File: src/rtl/neuron_pkg.sv
// -----------------------------------------------------------------------------
// neuron_pkg
// Shared definitions for the neuron operand stream: vector geometry, the
// signed data / weight / bias types, the slot index type and the operand
// feeder FSM state encoding.
// -----------------------------------------------------------------------------
package neuron_pkg;

    localparam int NEURON_WIDTH = 10;  // (data, weight) pairs per vector
    localparam int NEURON_BITS  = 15;  // data is NEURON_BITS+1 bits, signed
    localparam int W_BITS       = 32;  // weight width, signed
    localparam int B_BITS       = 15;  // bias is B_BITS+1 bits, signed
    localparam int IDX_BITS     = $clog2(NEURON_WIDTH);

    typedef logic signed [NEURON_BITS:0] data_t;
    typedef logic signed [W_BITS-1:0]    weight_t;
    typedef logic signed [B_BITS:0]      bias_t;
    typedef logic        [IDX_BITS-1:0]  idx_t;

    // One extra bit so the slot count is representable even when
    // NEURON_WIDTH is a power of two.
    localparam logic [IDX_BITS:0] SLOT_COUNT = (IDX_BITS+1)'(NEURON_WIDTH);
    localparam idx_t              LAST_IDX   = idx_t'(NEURON_WIDTH-1);

    typedef enum logic [1:0] {
        ST_IDLE   = 2'd0,
        ST_STREAM = 2'd1,
        ST_BIAS   = 2'd2,
        ST_DONE   = 2'd3
    } feeder_state_t;

    // Bias travels on the data lane; the signed cast sign-extends.
    function automatic data_t bias_to_data(input bias_t b);
        return data_t'(b);
    endfunction

    function automatic logic slot_in_range(input idx_t a);
        return ({1'b0, a} < SLOT_COUNT);
    endfunction

endpackage

File: src/rtl/neuron_operand_buffer.sv
// -----------------------------------------------------------------------------
// neuron_operand_buffer
// NEURON_WIDTH-entry register file holding one input vector and its weights.
// One synchronous write port, one asynchronous read port, asynchronously
// cleared to zero.
//
// Ports:
//   clk, rstn           clock, asynchronous active-low clear
//   we                  write strobe (out-of-range addresses are dropped)
//   wr_addr/data/weight write slot and contents
//   rd_addr             read slot
//   rd_data, rd_weight  contents of rd_addr (0 when out of range)
// -----------------------------------------------------------------------------
module neuron_operand_buffer
    import neuron_pkg::*;
(
    input  logic    clk,
    input  logic    rstn,
    input  logic    we,
    input  idx_t    wr_addr,
    input  data_t   wr_data,
    input  weight_t wr_weight,
    input  idx_t    rd_addr,
    output data_t   rd_data,
    output weight_t rd_weight
);

    data_t   data_q   [NEURON_WIDTH];
    weight_t weight_q [NEURON_WIDTH];

    always_ff @(posedge clk or negedge rstn) begin
        if (!rstn) begin
            for (int i = 0; i < NEURON_WIDTH; i++) begin
                data_q[i]   <= '0;
                weight_q[i] <= '0;
            end
        end else if (we && slot_in_range(wr_addr)) begin
            data_q[wr_addr]   <= wr_data;
            weight_q[wr_addr] <= wr_weight;
        end
    end

    always_comb begin
        rd_data   = '0;
        rd_weight = '0;
        if (slot_in_range(rd_addr)) begin
            rd_data   = data_q[rd_addr];
            rd_weight = weight_q[rd_addr];
        end
    end

endmodule

File: src/rtl/neuron_operand_feeder.sv
// -----------------------------------------------------------------------------
// neuron_operand_feeder
// Transmit side of the neuron operand stream. Holds one vector, its weights
// and a bias; on start it streams (data, weight) pairs one per transfer and
// then one bias beat, then pulses done.
//
// Ports:
//   clk, rstn                     clock, asynchronous active-low reset
//   wr_en/wr_addr/wr_data/wr_weight   buffer write (accepted only in IDLE)
//   bias_in                       bias, latched on accepted start
//   start                         begin streaming (accepted only in IDLE)
//   busy                          high while streaming pairs or bias
//   done                          one-cycle pulse after the bias transfer
//   out_valid/out_ready           stream handshake
//   out_data/out_weight/out_index operand, weight, slot (bias / 0 / 0 on bias beat)
//   out_bias, out_last            mark the bias beat
//
// Build option: NEURON_FEEDER_SKIP_ZERO_EN -- slots whose data is zero are
// not presented; each still costs one cycle with out_valid low.
// -----------------------------------------------------------------------------
module neuron_operand_feeder
    import neuron_pkg::*;
(
    input  logic    clk,
    input  logic    rstn,
    input  logic    wr_en,
    input  idx_t    wr_addr,
    input  data_t   wr_data,
    input  weight_t wr_weight,
    input  bias_t   bias_in,
    input  logic    start,
    output logic    busy,
    output logic    done,
    output logic    out_valid,
    input  logic    out_ready,
    output data_t   out_data,
    output weight_t out_weight,
    output idx_t    out_index,
    output logic    out_bias,
    output logic    out_last
);

    feeder_state_t state_q, state_d;
    idx_t          idx_q, idx_d;
    bias_t         bias_q, bias_d;

    data_t   rd_data;
    weight_t rd_weight;
    logic    buf_we;
    logic    slot_skip;
    logic    xfer;

    // Writes only land while idle; a same-cycle start takes priority.
    assign buf_we = (state_q == ST_IDLE) && wr_en && !start;

    neuron_operand_buffer u_buffer (
        .clk       (clk),
        .rstn      (rstn),
        .we        (buf_we),
        .wr_addr   (wr_addr),
        .wr_data   (wr_data),
        .wr_weight (wr_weight),
        .rd_addr   (idx_q),
        .rd_data   (rd_data),
        .rd_weight (rd_weight)
    );

`ifdef NEURON_FEEDER_SKIP_ZERO_EN
    assign slot_skip = (state_q == ST_STREAM) && (rd_data == '0);
`else
    assign slot_skip = 1'b0;
`endif

    // Handshake: a beat transfers on a rising edge where out_valid and
    // out_ready are both high. out_valid and every out_* field come only from
    // registered state and the buffer (which cannot be written while busy), so
    // they are independent of out_ready and stay frozen while stalled, and
    // out_valid only falls after the beat it qualifies has transferred.
    assign out_valid = ((state_q == ST_STREAM) && !slot_skip) || (state_q == ST_BIAS);
    assign xfer      = out_valid && out_ready;

    always_comb begin
        state_d = state_q;
        idx_d   = idx_q;
        bias_d  = bias_q;
        case (state_q)
            ST_IDLE: begin
                if (start) begin
                    state_d = ST_STREAM;
                    idx_d   = '0;
                    bias_d  = bias_in;
                end
            end
            ST_STREAM: begin
                // A skipped slot advances exactly like a transferred one.
                if (xfer || slot_skip) begin
                    if (idx_q == LAST_IDX) begin
                        state_d = ST_BIAS;
                        idx_d   = '0;
                    end else begin
                        idx_d = idx_q + idx_t'(1);
                    end
                end
            end
            ST_BIAS: begin
                if (xfer) begin
                    state_d = ST_DONE;
                end
            end
            ST_DONE: begin
                state_d = ST_IDLE;
            end
            default: begin
                state_d = ST_IDLE;
            end
        endcase
    end

    always_ff @(posedge clk or negedge rstn) begin
        if (!rstn) begin
            state_q <= ST_IDLE;
            idx_q   <= '0;
            bias_q  <= '0;
        end else begin
            state_q <= state_d;
            idx_q   <= idx_d;
            bias_q  <= bias_d;
        end
    end

    always_comb begin
        out_data   = '0;
        out_weight = '0;
        out_index  = '0;
        case (state_q)
            ST_STREAM: begin
                out_data   = rd_data;
                out_weight = rd_weight;
                out_index  = idx_q;
            end
            ST_BIAS: begin
                out_data = bias_to_data(bias_q);
            end
            default: begin
                out_data   = '0;
                out_weight = '0;
                out_index  = '0;
            end
        endcase
    end

    assign out_bias = (state_q == ST_BIAS);
    assign out_last = (state_q == ST_BIAS);
    assign busy     = (state_q == ST_STREAM) || (state_q == ST_BIAS);
    assign done     = (state_q == ST_DONE);

endmodule

File: config.mk
export PLATFORM = asap7
export DESIGN_NAME = neuron_operand_feeder
export DESIGN_NICKNAME = d
export VERILOG_FILES = /design/src/rtl/neuron_pkg.sv /design/src/rtl/neuron_operand_buffer.sv /design/src/rtl/neuron_operand_feeder.sv
export SDC_FILE = /design/constraint.sdc
export NUM_CORES = 1
export LEC_CHECK = 0
export ABC_CLOCK_PERIOD_IN_PS = 430
export BUFFER_PORTS_ARGS = -buffer_cell BUFx2_ASAP7_75t_R
export CORE_MARGIN = 1.5
export CORE_UTILIZATION = 45
export CORNER = BC
export CTS_BUF_LIST = BUFx4_ASAP7_75t_R
export DETAILED_ROUTE_END_ITERATION = 12
export SYNTH_ARGS = -nofsm -noshare
export SYNTH_HDL_FRONTEND = slang
export SYNTH_SLANG_ARGS = --single-unit
export TNS_END_PERCENT = 10
File: constraint.sdc
# times in ps, capacitances in fF
create_clock -name clk -period 430 [get_ports clk]
set_input_delay 0 -clock clk [delete_from_list [all_inputs] [get_ports clk]]
set_output_delay 0 -clock clk [all_outputs]
set_load 5 [all_outputs]
==> results of run 1 <==
-- report_power, final --
group	switching [µW]	internal, µW	total [µW]
clock	685	756	1440
combinational	2020	1880	3900
sequential	348	2140	2480
total	3050	4770	7830
-- state kept, by name, summed over array words and instances, names as in the netlist --
signal	flops
bias_q	16
idx_q	4
state_q	2
u_buffer.data_q	160
u_buffer.weight_q	320
-- per-layer routing --
metal	wire length (µm)	vias up	global-route usage (%)
M7	8	-	0.08282
M4	1555	275	3.123
M1	-	11038	-
M2	4063	17880	30.79
M6	11	2	0
M3	5574	2673	25.50
M5	292	6	2.521
-- synth_stat cells --
cell type / n / share of area, %
AO21x1: 546 / 12
DFFASRHQNx1: 502 / 48
INVx1: 332 / 3.7
OA21x2: 219 / 5.6
NAND2x1: 201 / 4.4
AND3x1: 200 / 4.4
BUFx2: 198 / 3.6
AOI21x1: 196 / 5.8
AND2x2: 104 / 2.3
OA211x2: 64 / 1.9
NOR2x1: 54 / 1.2
BUFx3: 47 / 1.0
OR3x1: 34 / 0.75
AO32x1: 32 / 0.94
BUFx6f: 28 / 1.0
AO21x2: 20 / 0.51
BUFx4f: 17 / 0.50
OA222x2: 16 / 0.70
OAI22x1: 16 / 0.59
AND5x2: 5 / 0.37
AND2x4: 4 / 0.15
OR2x2: 4 / 0.088
OR5x1: 3 / 0.088
NAND3x1: 2 / 0.081
OAI21x1: 2 / 0.059
AO221x1: 1 / 0.037
AO22x1: 1 / 0.033
AOI221x1: 1 / 0.051
BUFx4: 1 / 0.026
BUFx8: 1 / 0.044
INVx2: 1 / 0.015
NAND2x2: 1 / 0.037
NOR2x2: 1 / 0.037
OA31x2: 1 / 0.055
OR4x1: 1 / 0.026
TIEHIx1: 1 / 0.011
-- cells by family after synthesis --
group | after synthesis | share of synthesized area [%]
simple gates | 614 | 13.92
buf+inv | 625 | 9.931
other cells | 1 | 0.01101
compound gates | 1115 | 28.25
flops | 502 | 47.88
-- how the worst min path moves through the flow --
stage                                              endpoint  slack, ps  depth (start not counted)
after floorplan                       bias_q[0]$_DFFE_PN0P_        -17                          0
after global placement      u_buffer.data_q[67]$_DFFE_PN0P_          7                          1
after detailed placement    u_buffer.data_q[67]$_DFFE_PN0P_          7                          1
after CTS                 u_buffer.weight_q[38]$_DFFE_PN0P_       0.09                          7
after global routing       u_buffer.weight_q[6]$_DFFE_PN0P_        0.3                          7
final                       u_buffer.data_q[83]$_DFFE_PN0P_          5                          6
-- cells in the final DEF (no fill, tap or decap), types with 18 or more instances in the layout --
cell         count
AND2x2         104
AND3x1         200
AO21x1         546
AO21x2          20
AO32x1          32
AOI21x1        196
BUFx2          627
BUFx3           32
BUFx4          135
DFFASRHQNx1    502
INVx1          331
INVx2           18
NAND2x1        198
NOR2x1          53
OA211x2         64
OA21x2         219
OR3x1           34
TIEHIx1        502
-- per-stage QoR --
step	instances	total power, µW	cell area (µm²)	util (%)
after floorplan	3358	5548	419.3	-
after global placement	3518	6148	417.6	47.78
after detailed placement	3518	6163	417.6	47.78
after CTS	4171	7769	469.0	53.65
after global routing	4174	8050	469.2	53.68
final	4174	7825	469.2	53.68
-- worst max-delay path, stage by stage, from the launching register on --
cell and delay, ps:
DFFASRHQNx1 66, BUFx6f 30, BUFx10 48, NAND2x1 31
OA21x2 20, OA222x2 27, AO21x1 14, BUFx2 19
-- layout make-up --
type / instances / area, µm²
fill: 4720 / 404.8
clock buffer: 135 / 13.78
tie: 502 / 21.96
multi-input combinational: 1729 / 167.9
clock inverter: 22 / 1.414
timing repair buffer: 678 / 51.37
tap: 273 / 7.961
sequential: 502 / 190.3
inverter: 333 / 14.61
-- repair_timing --
action | 4_1_cts | 5_1_grt
gates resized for setup | 0 | 2
hold buffers | 496 | 3
endpoints found under the hold margin | 998 | 3
endpoints found under the setup margin | 0 | 1
==> impl_metrics.py, run 1 <==
metrics = {
    "status": {
        "status": "complete, no violations",
    },
    "timing": {
        "setup_tns_ps": 0,
        "layout_setup_ws_ps": 9.132,
        "relSlewSlack_pct": 10.99,
        "period_minus_slack_ps": 420.9,
        "max_freq_ghz": 2.376,
        "finClkSkew_ps": 6.814,
        "worst_pin_slew_ps": 284.8,
        "finalHoldViolations": 0,
        "rsz0062_at_grt": "no",
        "fin_hold_ws_ps": 4.708,
        "setup_viol": 0,
        "slew_viol_final": 0,
        "finalCritPeriodShare_pct": 97.88,
    },
    "detailed_routing": {
        "detail_route.vias_per_cell": 7.636,
        "drc": 0,
        "firstDrtPassIters": 4,
        "drtIter0Drc": 843,
        "totalWireLength_mm": 11.51,
        "postRouteAntennaNets": 0,
        "vias": 31874,
        "post_drt_wl_per_cell_um": 2.756,
    },
    "pwr": {
        "p_leak_uw": 0.2401,
        "vdd_drop_max_mv": 9.438,
        "cellPowerDensity_nw_per_um2": 16680,
    },
    "floorplanning": {
        "die_y_um": 32.72,
        "start_util_pct": 45.47,
        "core_area_um2": 874.1,
        "die_w_um": 32.72,
        "pin_count": 130,
        "dieArea_um2": 1070,
        "rows": 109,
    },
    "cells_and_area": {
        "drive_gt1_share_pct": 32.84,
        "antennaDiodeCount": 0,
        "final_nets": 3908,
        "area_growth_pct": 18.07,
    },
    "setup_path": {
        "crit_type": "reg2out",
        "endpoint": "out_data[1]",
        "r2r_slack_ps": 96,
        "r2r_cells": 5,
        "cp.required_ps": 430,
        "r2r-start": "state_q[1]$_DFFE_PN0P_",
        "start_kind": "flop",
        "end_kind": "output port",
        "regToRegEndpoint": "u_buffer.data_q[150]$_DFFE_PN0P_",
        "cp_data_arrival_time_ps": 421,
        "crit_start": "idx_q[0]$_DFFE_PN0P_",
        "cp_max_fo": 86,
    },
    "yosys": {
        "synth_cell_types": 36,
        "ys_warn_count": 1,
        "ys_ff_latch": 502,
        "yosysSeqAreaShare_pct": 47.88,
        "syn_avg_cell_area_um2": 0.1391,
        "synth_area_um2": 397.4,
        "synthCells": 2857,
    },
    "clocking": {
        "cts_setup_buffers": 0,
        "cts_made_buffers": 89,
        "clk_pin_slew_ps": 14,
        "clk_latency_ps": 83,
        "h-tree-depth": 3,
        "tritoncts": "built",
        "cts.sinks": 502,
        "root_buffer": "BUFx4",
        "cts_buffer_depth": 3,
    },
    "global_route": {
        "grt_pass1_wl_mm": 17.03,
        "grt_max_degree": 109,
        "grt-ovfl-total": 0,
        "grt_usage_pct": 12.66,
        "first_global_vias": 28742,
    },
    "place": {
        "place_ws_ps": 118.2,
        "post-dp-hpwl_mm": 6.371,
        "place.gp.congestion": 0.5802,
        "port_buffers": 129,
    },
    "run": {
        "max_cap_viol_count": 0,
    },
    "hold_path": {
        "min_path_type": "in2async",
    },
}
Note: power is estimated with default switching activity, not from simulation.
==> run 2, diff against run 1 <==
--- a/config.mk
+++ b/config.mk
@@ -14,5 +14,7 @@
 export DETAILED_ROUTE_END_ITERATION = 12
 export SYNTH_ARGS = -nofsm -noshare
 export SYNTH_HDL_FRONTEND = slang
+export SYNTH_HIERARCHICAL = 1
+export SYNTH_MINIMUM_KEEP_SIZE = 0
 export SYNTH_SLANG_ARGS = --single-unit
 export TNS_END_PERCENT = 10
==> run 2 against run 1 <==
Flip-flop and latch count did not move. Critical path depth is 2 higher. Largest power group unchanged. Clock skew fell by 0.31 ps. Cell count decreased by 4.9%.
==> impl_metrics.py, run 2 <==
metrics = {
    "clocking": {
        "cts_made_buffers": 88,
        "cts_buffer_depth": 3,
        "root_buffer": "BUFx4",
        "h-tree-depth": 3,
        "clk_pin_slew_ps": 13,
        "cts.sinks": 502,
        "tritoncts": "built",
        "clk_latency_ps": 81,
    },
    "timing": {
        "slew_viol_final": 0,
        "period_minus_slack_ps": 416.5,
        "max_freq_ghz": 2.401,
        "setup_tns_ps": 0,
        "worst_pin_slew_ps": 300.8,
        "finClkSkew_ps": 6.502,
        "relSlewSlack_pct": 6.013,
        "finalHoldViolations": 0,
        "layout_setup_ws_ps": 13.49,
        "setup_viol": 0,
        "rsz0062_at_grt": "no",
        "finalCritPeriodShare_pct": 96.86,
        "fin_hold_ws_ps": 7.290,
    },
    "status": {
        "status": "complete, no violations",
    },
    "cells_and_area": {
        "drive_gt1_share_pct": 30.73,
        "most-common-layout-cells": "BUFx2 (650), AO21x1 (580), NOR2x1 (502), DFFASRHQNx1 (502), TIEHIx1 (502)",
        "area_growth_pct": 18.98,
        "antennaDiodeCount": 0,
        "final_nets": 3724,
        "top_register": "u_buffer/weight_q",
        "largest_reg_flops": 320,
        "layout_commonest_cell": "BUFx2",
        "fin_area_um2": 456.6,
        "reg_top3": "u_buffer/weight_q: 320 flops, u_buffer/data_q: 160 flops, bias_q: 16 flops",
    },
    "hold_path": {
        "worstHoldStart": "wr_weight[30]",
        "min_to": "u_buffer/weight_q[62]$_DFFE_PN0P_",
        "min_path_type": "in2reg",
        "holdPathStages": 7,
    },
    "run": {
        "max_cap_viol_count": 0,
    },
    "yosys": {
        "ys_warn_count": 33,
        "synth_flop_cell": "DFFASRHQNx1",
        "ys_top_cells_by_count": "AO21x1 (580), DFFASRHQNx1 (502), NOR2x1 (502)",
        "yosysTopAreaCell": "DFFASRHQNx1",
        "ys_ff_latch": 502,
        "synth_area_um2": 383.8,
        "yosys-top-cells-area": "DFFASRHQNx1 (50%), AO21x1 (13%), NOR2x1 (11%)",
        "synth_top_area_share_pct": 49.58,
        "ys_async_sr_fraction_pct": 100.0,
        "synth.most_common_cell": "AO21x1",
        "synth_cell_types": 34,
        "synthCells": 2613,
        "yosysSeqAreaShare_pct": 49.58,
        "syn_avg_cell_area_um2": 0.1469,
    },
    "global_route": {
        "grt_usage_pct": 10.68,
        "first_global_vias": 26431,
        "grt_max_degree": 106,
        "grt-ovfl-total": 0,
        "grt_pass1_wl_mm": 14.38,
    },
    "setup_path": {
        "regToRegEndpoint": "u_buffer/weight_q[291]$_DFFE_PN0P_",
        "cp_data_arrival_time_ps": 417,
        "crit_type": "reg2out",
        "r2r_slack_ps": 114,
        "cp_max_fo": 48,
        "start_kind": "flop",
        "end_kind": "output port",
        "cp.required_ps": 430,
        "r2r_cells": 6,
        "r2r-start": "state_q[0]$_DFFE_PN0P_",
    },
    "place": {
        "place.gp.congestion": 0.5626,
        "place_ws_ps": 94.75,
        "port_buffers": 129,
        "post-dp-hpwl_mm": 5.376,
        "dpl_cell_area_um2": 404.4,
    },
    "detailed_routing": {
        "post_drt_wl_per_cell_um": 2.361,
        "drtIter0Drc": 682,
        "totalWireLength_mm": 9.370,
        "detail_route.vias_per_cell": 7.191,
        "m3WireLength_mm": 4.568,
        "vias": 28533,
        "drc": 0,
        "firstDrtPassIters": 4,
        "postRouteAntennaNets": 0,
        "wl_m4_um": 949,
        "wirelength_m2_mm": 3.615,
    },
    "floorplanning": {
        "die_y_um": 32.20,
        "start_util_pct": 45.56,
        "die_w_um": 32.20,
        "rows": 107,
        "pin_count": 130,
        "dieArea_um2": 1037,
        "core_area_um2": 842.4,
    },
    "pwr": {
        "p_leak_uw": 0.2439,
        "cellPowerDensity_nw_per_um2": 17940,
        "p_total_uw": 8193,
        "vdd_drop_max_mv": 7.067,
    },
}
run 2: changes by cell type after synthesis, sizes merged, moves of 27 or more:
cell	previous run	this run
AND3	200	40
AO21	566	595
AO32	32	0
AO33	0	48
AOI21	196	0
AOI22	0	48
BUF	292	265
INV	333	128
NOR2	55	502
OA21	219	1
OA211	64	97
run 2: what timing repair did:
action,CTS,global route
endpoints found under the setup margin,0,43
hold endpoints to repair,988,14
setup buffers,0,3
resized for setup,0,3
hold buffers,517,5
run 2: how the worst max path moves through the flow:
stage                                       endpoint              startpoint  cells after the start  slack [ps]
floorplan           u_buffer/data_q[100]$_DFFE_PN0P_  state_q[1]$_DFFE_PN0P_                      8         194
global placement                        out_data[15]    idx_q[1]$_DFFE_PN0P_                      7         100
detailed placement                      out_data[11]    idx_q[1]$_DFFE_PN0P_                      7          95
CTS                                     out_data[11]    idx_q[1]$_DFFE_PN0P_                      7           5
global route                          out_weight[20]    idx_q[1]$_DFFE_PN0P_                      7           4
finish                                out_weight[28]    idx_q[0]$_DFFE_PN0P_                      9          13
run 2: per-layer routing:
metal	vias to the layer above	GRT usage, %	share of wire [%]
M1	10315	-	-
M2	16193	26.12	39
M3	1780	21.85	49
M4	245	2.277	10
M5	0	1.904	2.5
M6	0	0	0
M7	-	0	0
run 2: kinds of logic after synthesis:
group           Yosys count  share of synthesized area, %
compound gates          808                         20.89
other cells               2                       0.02279
simple gates            908                         21.32
buf+inv                 393                         8.183
flops                   502                         49.58
run 2: worst max-delay path, cell delays in order (launching register included):
cell	delay [ps]
DFFASRHQNx1	39
BUFx3	19
INVx6	13
INVx3	12
BUFx6f	18
OA211x2	74
OR3x1	22
AO33x2	29
AND3x1	13
BUFx2	20
run 2: metrics by stage:
step | std cells | utilization (%)
after floorplan | 3113 | -
after global placement | 3303 | 48.01
after detailed placement | 3303 | 48.01
after CTS | 3959 | 54.12
after global routing | 3968 | 54.21
final | 3968 | 54.21
run 2: power breakdown:
part | leakage (µW) | internal [µW] | switching (µW)
registers | 0.0643 | 2580 | 443
logic | 0.169 | 1880 | 1940
clock network | 0.0102 | 709 | 642
run 2: area by class of cell:
class                      instances  area, µm²
timing repair inverter             1    0.08748
inverter                         128      5.847
multi-input combinational       1716      162.0
clock inverter                    11     0.7144
sequential                       502      190.3
fill                            4472      385.8
timing repair buffer             712      54.82
tie                              502      21.96
tap                              268      7.815
clock buffer                     128      13.06
==> run 3, diff against run 2 <==
--- a/config.mk
+++ b/config.mk
@@ -5,6 +5,7 @@
 export SDC_FILE = /design/constraint.sdc
 export NUM_CORES = 1
 export LEC_CHECK = 0
+export ABC_AREA = 1
 export ABC_CLOCK_PERIOD_IN_PS = 430
 export BUFFER_PORTS_ARGS = -buffer_cell BUFx2_ASAP7_75t_R
 export CORE_MARGIN = 1.5
==> run 3 against run 2 <==
Flip-flop and latch count is the same. Combinational power increased by 23%. Non-clock buffer count is 74 higher. Routed wire length increased by 22%. Setup slack better by 8.5 ps. Core utilization shrank 0.17 points. Synthesized area is 12% higher. Die area is 11% higher. Fmax is 2.1% higher.
==> impl_metrics.py, run 3 <==
metrics = {
    "setup_path": {
        "cp_max_fo": 40,
        "cp.required_ps": 430,
        "slowest_delay_ps": 66,
        "start_kind": "flop",
        "path_delay_family": "buffers and inverters",
        "path_cells": "INVx4 -> INVx4 -> BUFx6f -> AND2x2 -> OAI21x1 -> OAI21x1 -> OAI21x1 -> AND3x1 -> BUFx2",
        "regToRegEndpoint": "u_buffer/weight_q[19]$_DFFE_PN0P_",
        "crit_path_frequent_cell": "OAI21x1",
        "end_kind": "output port",
        "r2r-start": "state_q[0]$_DFFE_PN0P_",
        "cp_data_arrival_time_ps": 408,
        "crit_type": "reg2out",
        "slowest_stage": "DFFASRHQNx1",
        "r2r_cells": 10,
        "critPathBufInv": 4,
        "r2r_slack_ps": 41,
    },
    "detailed_routing": {
        "drtIter0Drc": 429,
        "m3WireLength_mm": 5.874,
        "drc": 0,
        "wirelength_m2_mm": 4.214,
        "vias": 32841,
        "firstDrtPassIters": 4,
        "detail_route.vias_per_cell": 7.172,
        "post_drt_wl_per_cell_um": 2.495,
        "totalWireLength_mm": 11.42,
        "wl_m4_mm": 1.092,
        "postRouteAntennaNets": 0,
    },
    "cells_and_area": {
        "most-common-layout-cells": "BUFx2 (718), DFFASRHQNx1 (502), TIEHIx1 (502)",
        "antennaDiodeCount": 0,
        "final_nets": 4299,
        "top_register": "u_buffer/weight_q",
        "final_core_util_pct": 54.04,
        "drive_gt1_share_pct": 31.35,
        "largest_reg_flops": 320,
        "reg_top3": "u_buffer/weight_q: 320 flops, u_buffer/data_q: 160 flops, bias_q: 16 flops",
        "layout_commonest_cell": "BUFx2",
        "area_growth_pct": 19.33,
    },
    "clocking": {
        "tritoncts": "built",
        "root_buffer": "BUFx4",
        "clk_latency_ps": 82,
        "clk_pin_slew_ps": 13,
        "h-tree-depth": 3,
        "cts.sinks": 502,
        "cts_buffer_depth": 3,
        "cts_made_buffers": 93,
    },
    "timing": {
        "period_minus_slack_ps": 408.0,
        "finClkSkew_ps": 5.567,
        "worst_pin_slew_ps": 243.2,
        "setup_tns_ps": 0,
        "max_freq_ghz": 2.451,
        "fin_hold_ws_ps": 6.884,
        "finalCritPeriodShare_pct": 94.89,
        "slew_viol_final": 0,
        "setup_viol": 0,
        "relSlewSlack_pct": 24.01,
        "finalHoldViolations": 0,
        "rsz0062_at_grt": "no",
    },
    "floorplanning": {
        "dieArea_um2": 1153,
        "core_area_um2": 952.4,
        "pin_count": 130,
        "rows": 114,
        "start_util_pct": 45.28,
        "die_w_um": 33.96,
        "die_y_um": 33.96,
    },
    "status": {
        "status": "complete, no violations",
    },
    "yosys": {
        "syn_avg_cell_area_um2": 0.1377,
        "yosysTopAreaCell": "DFFASRHQNx1",
        "synth_flop_cell": "DFFASRHQNx1",
        "synth_area_um2": 431.3,
        "ys_warn_count": 33,
        "synth_top_area_share_pct": 44.12,
        "synth_cell_types": 35,
        "yosys-top-cells-area": "DFFASRHQNx1 (44%), OAI21x1 (13%), NOR2x1 (8.4%)",
        "synthCells": 3133,
        "synth.most_common_cell": "DFFASRHQNx1",
        "ys_async_sr_fraction_pct": 100.0,
        "ys_top_cells_by_count": "DFFASRHQNx1 (502), OAI21x1 (488), NOR2x1 (412)",
        "yosysSeqAreaShare_pct": 44.12,
        "ys_ff_latch": 502,
    },
    "global_route": {
        "gr-usage-m4_pct": 1.988,
        "use_m3_pct": 25.32,
        "grt_max_degree": 100,
        "grt-busiest-layer": "M2",
        "grt_usage_pct": 11.83,
        "first_global_vias": 30127,
        "grt-ovfl-total": 0,
        "m2_usage_pct": 28.08,
        "grt_pass1_wl_mm": 17.33,
    },
    "place": {
        "post-dp-hpwl_mm": 6.629,
        "place.gp.congestion": 0.5517,
        "port_buffers": 129,
    },
    "pwr": {
        "p_leak_uw": 0.2622,
        "cellPowerDensity_nw_per_um2": 17920,
        "vdd_drop_max_mv": 7.673,
    },
    "hold_path": {
        "min_to": "u_buffer/weight_q[214]$_DFFE_PN0P_",
        "holdPathStages": 6,
        "min_path_type": "in2reg",
        "worstHoldStart": "wr_addr[2]",
    },
    "run": {
        "max_cap_viol_count": 0,
    },
}
## run 3: cell count changes after synthesis, sizes merged, moves of 87 or more
cell   before  now
OA211      97    0
INV       128  324
OA21        1  194
AO21      595  257
AOI21       0  100
NOR2      502  415
NAND2     194  307
OAI21       1  488
## run 3: kinds of logic after synthesis
| logic type | count (synthesis) | share of synthesized area, % |
|---|---|---|
| AO/OA/AOI/OAI | 1105 | 28.31 |
| XOR/XNOR | 2 | 0.07437 |
| buffers and inverters | 612 | 8.793 |
| flip-flops | 502 | 44.12 |
| other | 2 | 0.02028 |
| AND/OR/NAND/NOR | 910 | 18.68 |
## run 3: timing repair
item,4_1_cts,5_1_grt
setup endpoints to repair,0,6
hold buffers,589,2
hold endpoints to repair,780,8
setup buffers,0,0
## run 3: worst reg2reg max path, delay by kind of cell (launching register included)
kind,cells,stage delay (ps)
and+or+nand+nor,7,223
buffers and inverters,3,68
DFF,1,80
## run 3: cell type report
class / instances / area, µm²
Clock buffer: 141 / 14.39
Clock inverter: 21 / 1.225
Fill cell: 5058 / 437.7
Inverter: 324 / 14.52
Multi-Input combinational cell: 2017 / 203.2
Sequential cell: 502 / 190.3
Tap cell: 286 / 8.340
Tie cell: 502 / 21.96
Timing Repair Buffer: 786 / 60.68
## run 3: worst max-delay path by stage
stage	start	end	cells past startpoint	slack (ps)
6_report	idx_q[0]$_DFFE_PN0P_	out_weight[6]	9	22
5_1_grt	idx_q[0]$_DFFE_PN0P_	out_weight[6]	9	5
4_1_cts	idx_q[0]$_DFFE_PN0P_	out_weight[23]	9	13
3_5_place_dp	state_q[0]$_DFFE_PN0P_	u_buffer/weight_q[19]$_DFFE_PN0P_	8	73
3_3_place_gp	state_q[0]$_DFFE_PN0P_	u_buffer/weight_q[17]$_DFFE_PN0P_	8	74
2_1_floorplan	state_q[1]$_DFFE_PN0P_	u_buffer/weight_q[230]$_DFFE_PN0P_	10	192
## run 3: power by group
group / internal, µW / leakage (µW) / switching (µW)
clock: 784 / 0.0114 / 688
combinational: 2010 / 0.190 / 2670
sequential: 2660 / 0.0609 / 414
## run 3: per-layer routing
metal,vias up,share of wire [%]
M6,0,0
M5,0,2.1
M1,11748,-
M4,201,9.6
M7,-,0
M2,18827,37
M3,2065,51
## run 3: metrics by stage
stage          setup slack, ps  instances  cell area, µm²  total power, µW
6_report                 21.98       4579           514.7             9222
2_1_floorplan            192.0       3633           453.2             6817
3_3_place_gp             73.74       3826           455.8             7427
5_1_grt                  4.699       4579           514.7             9541
4_1_cts                  13.13       4577           514.5             9185
3_5_place_dp             72.69       3826           455.8             7469
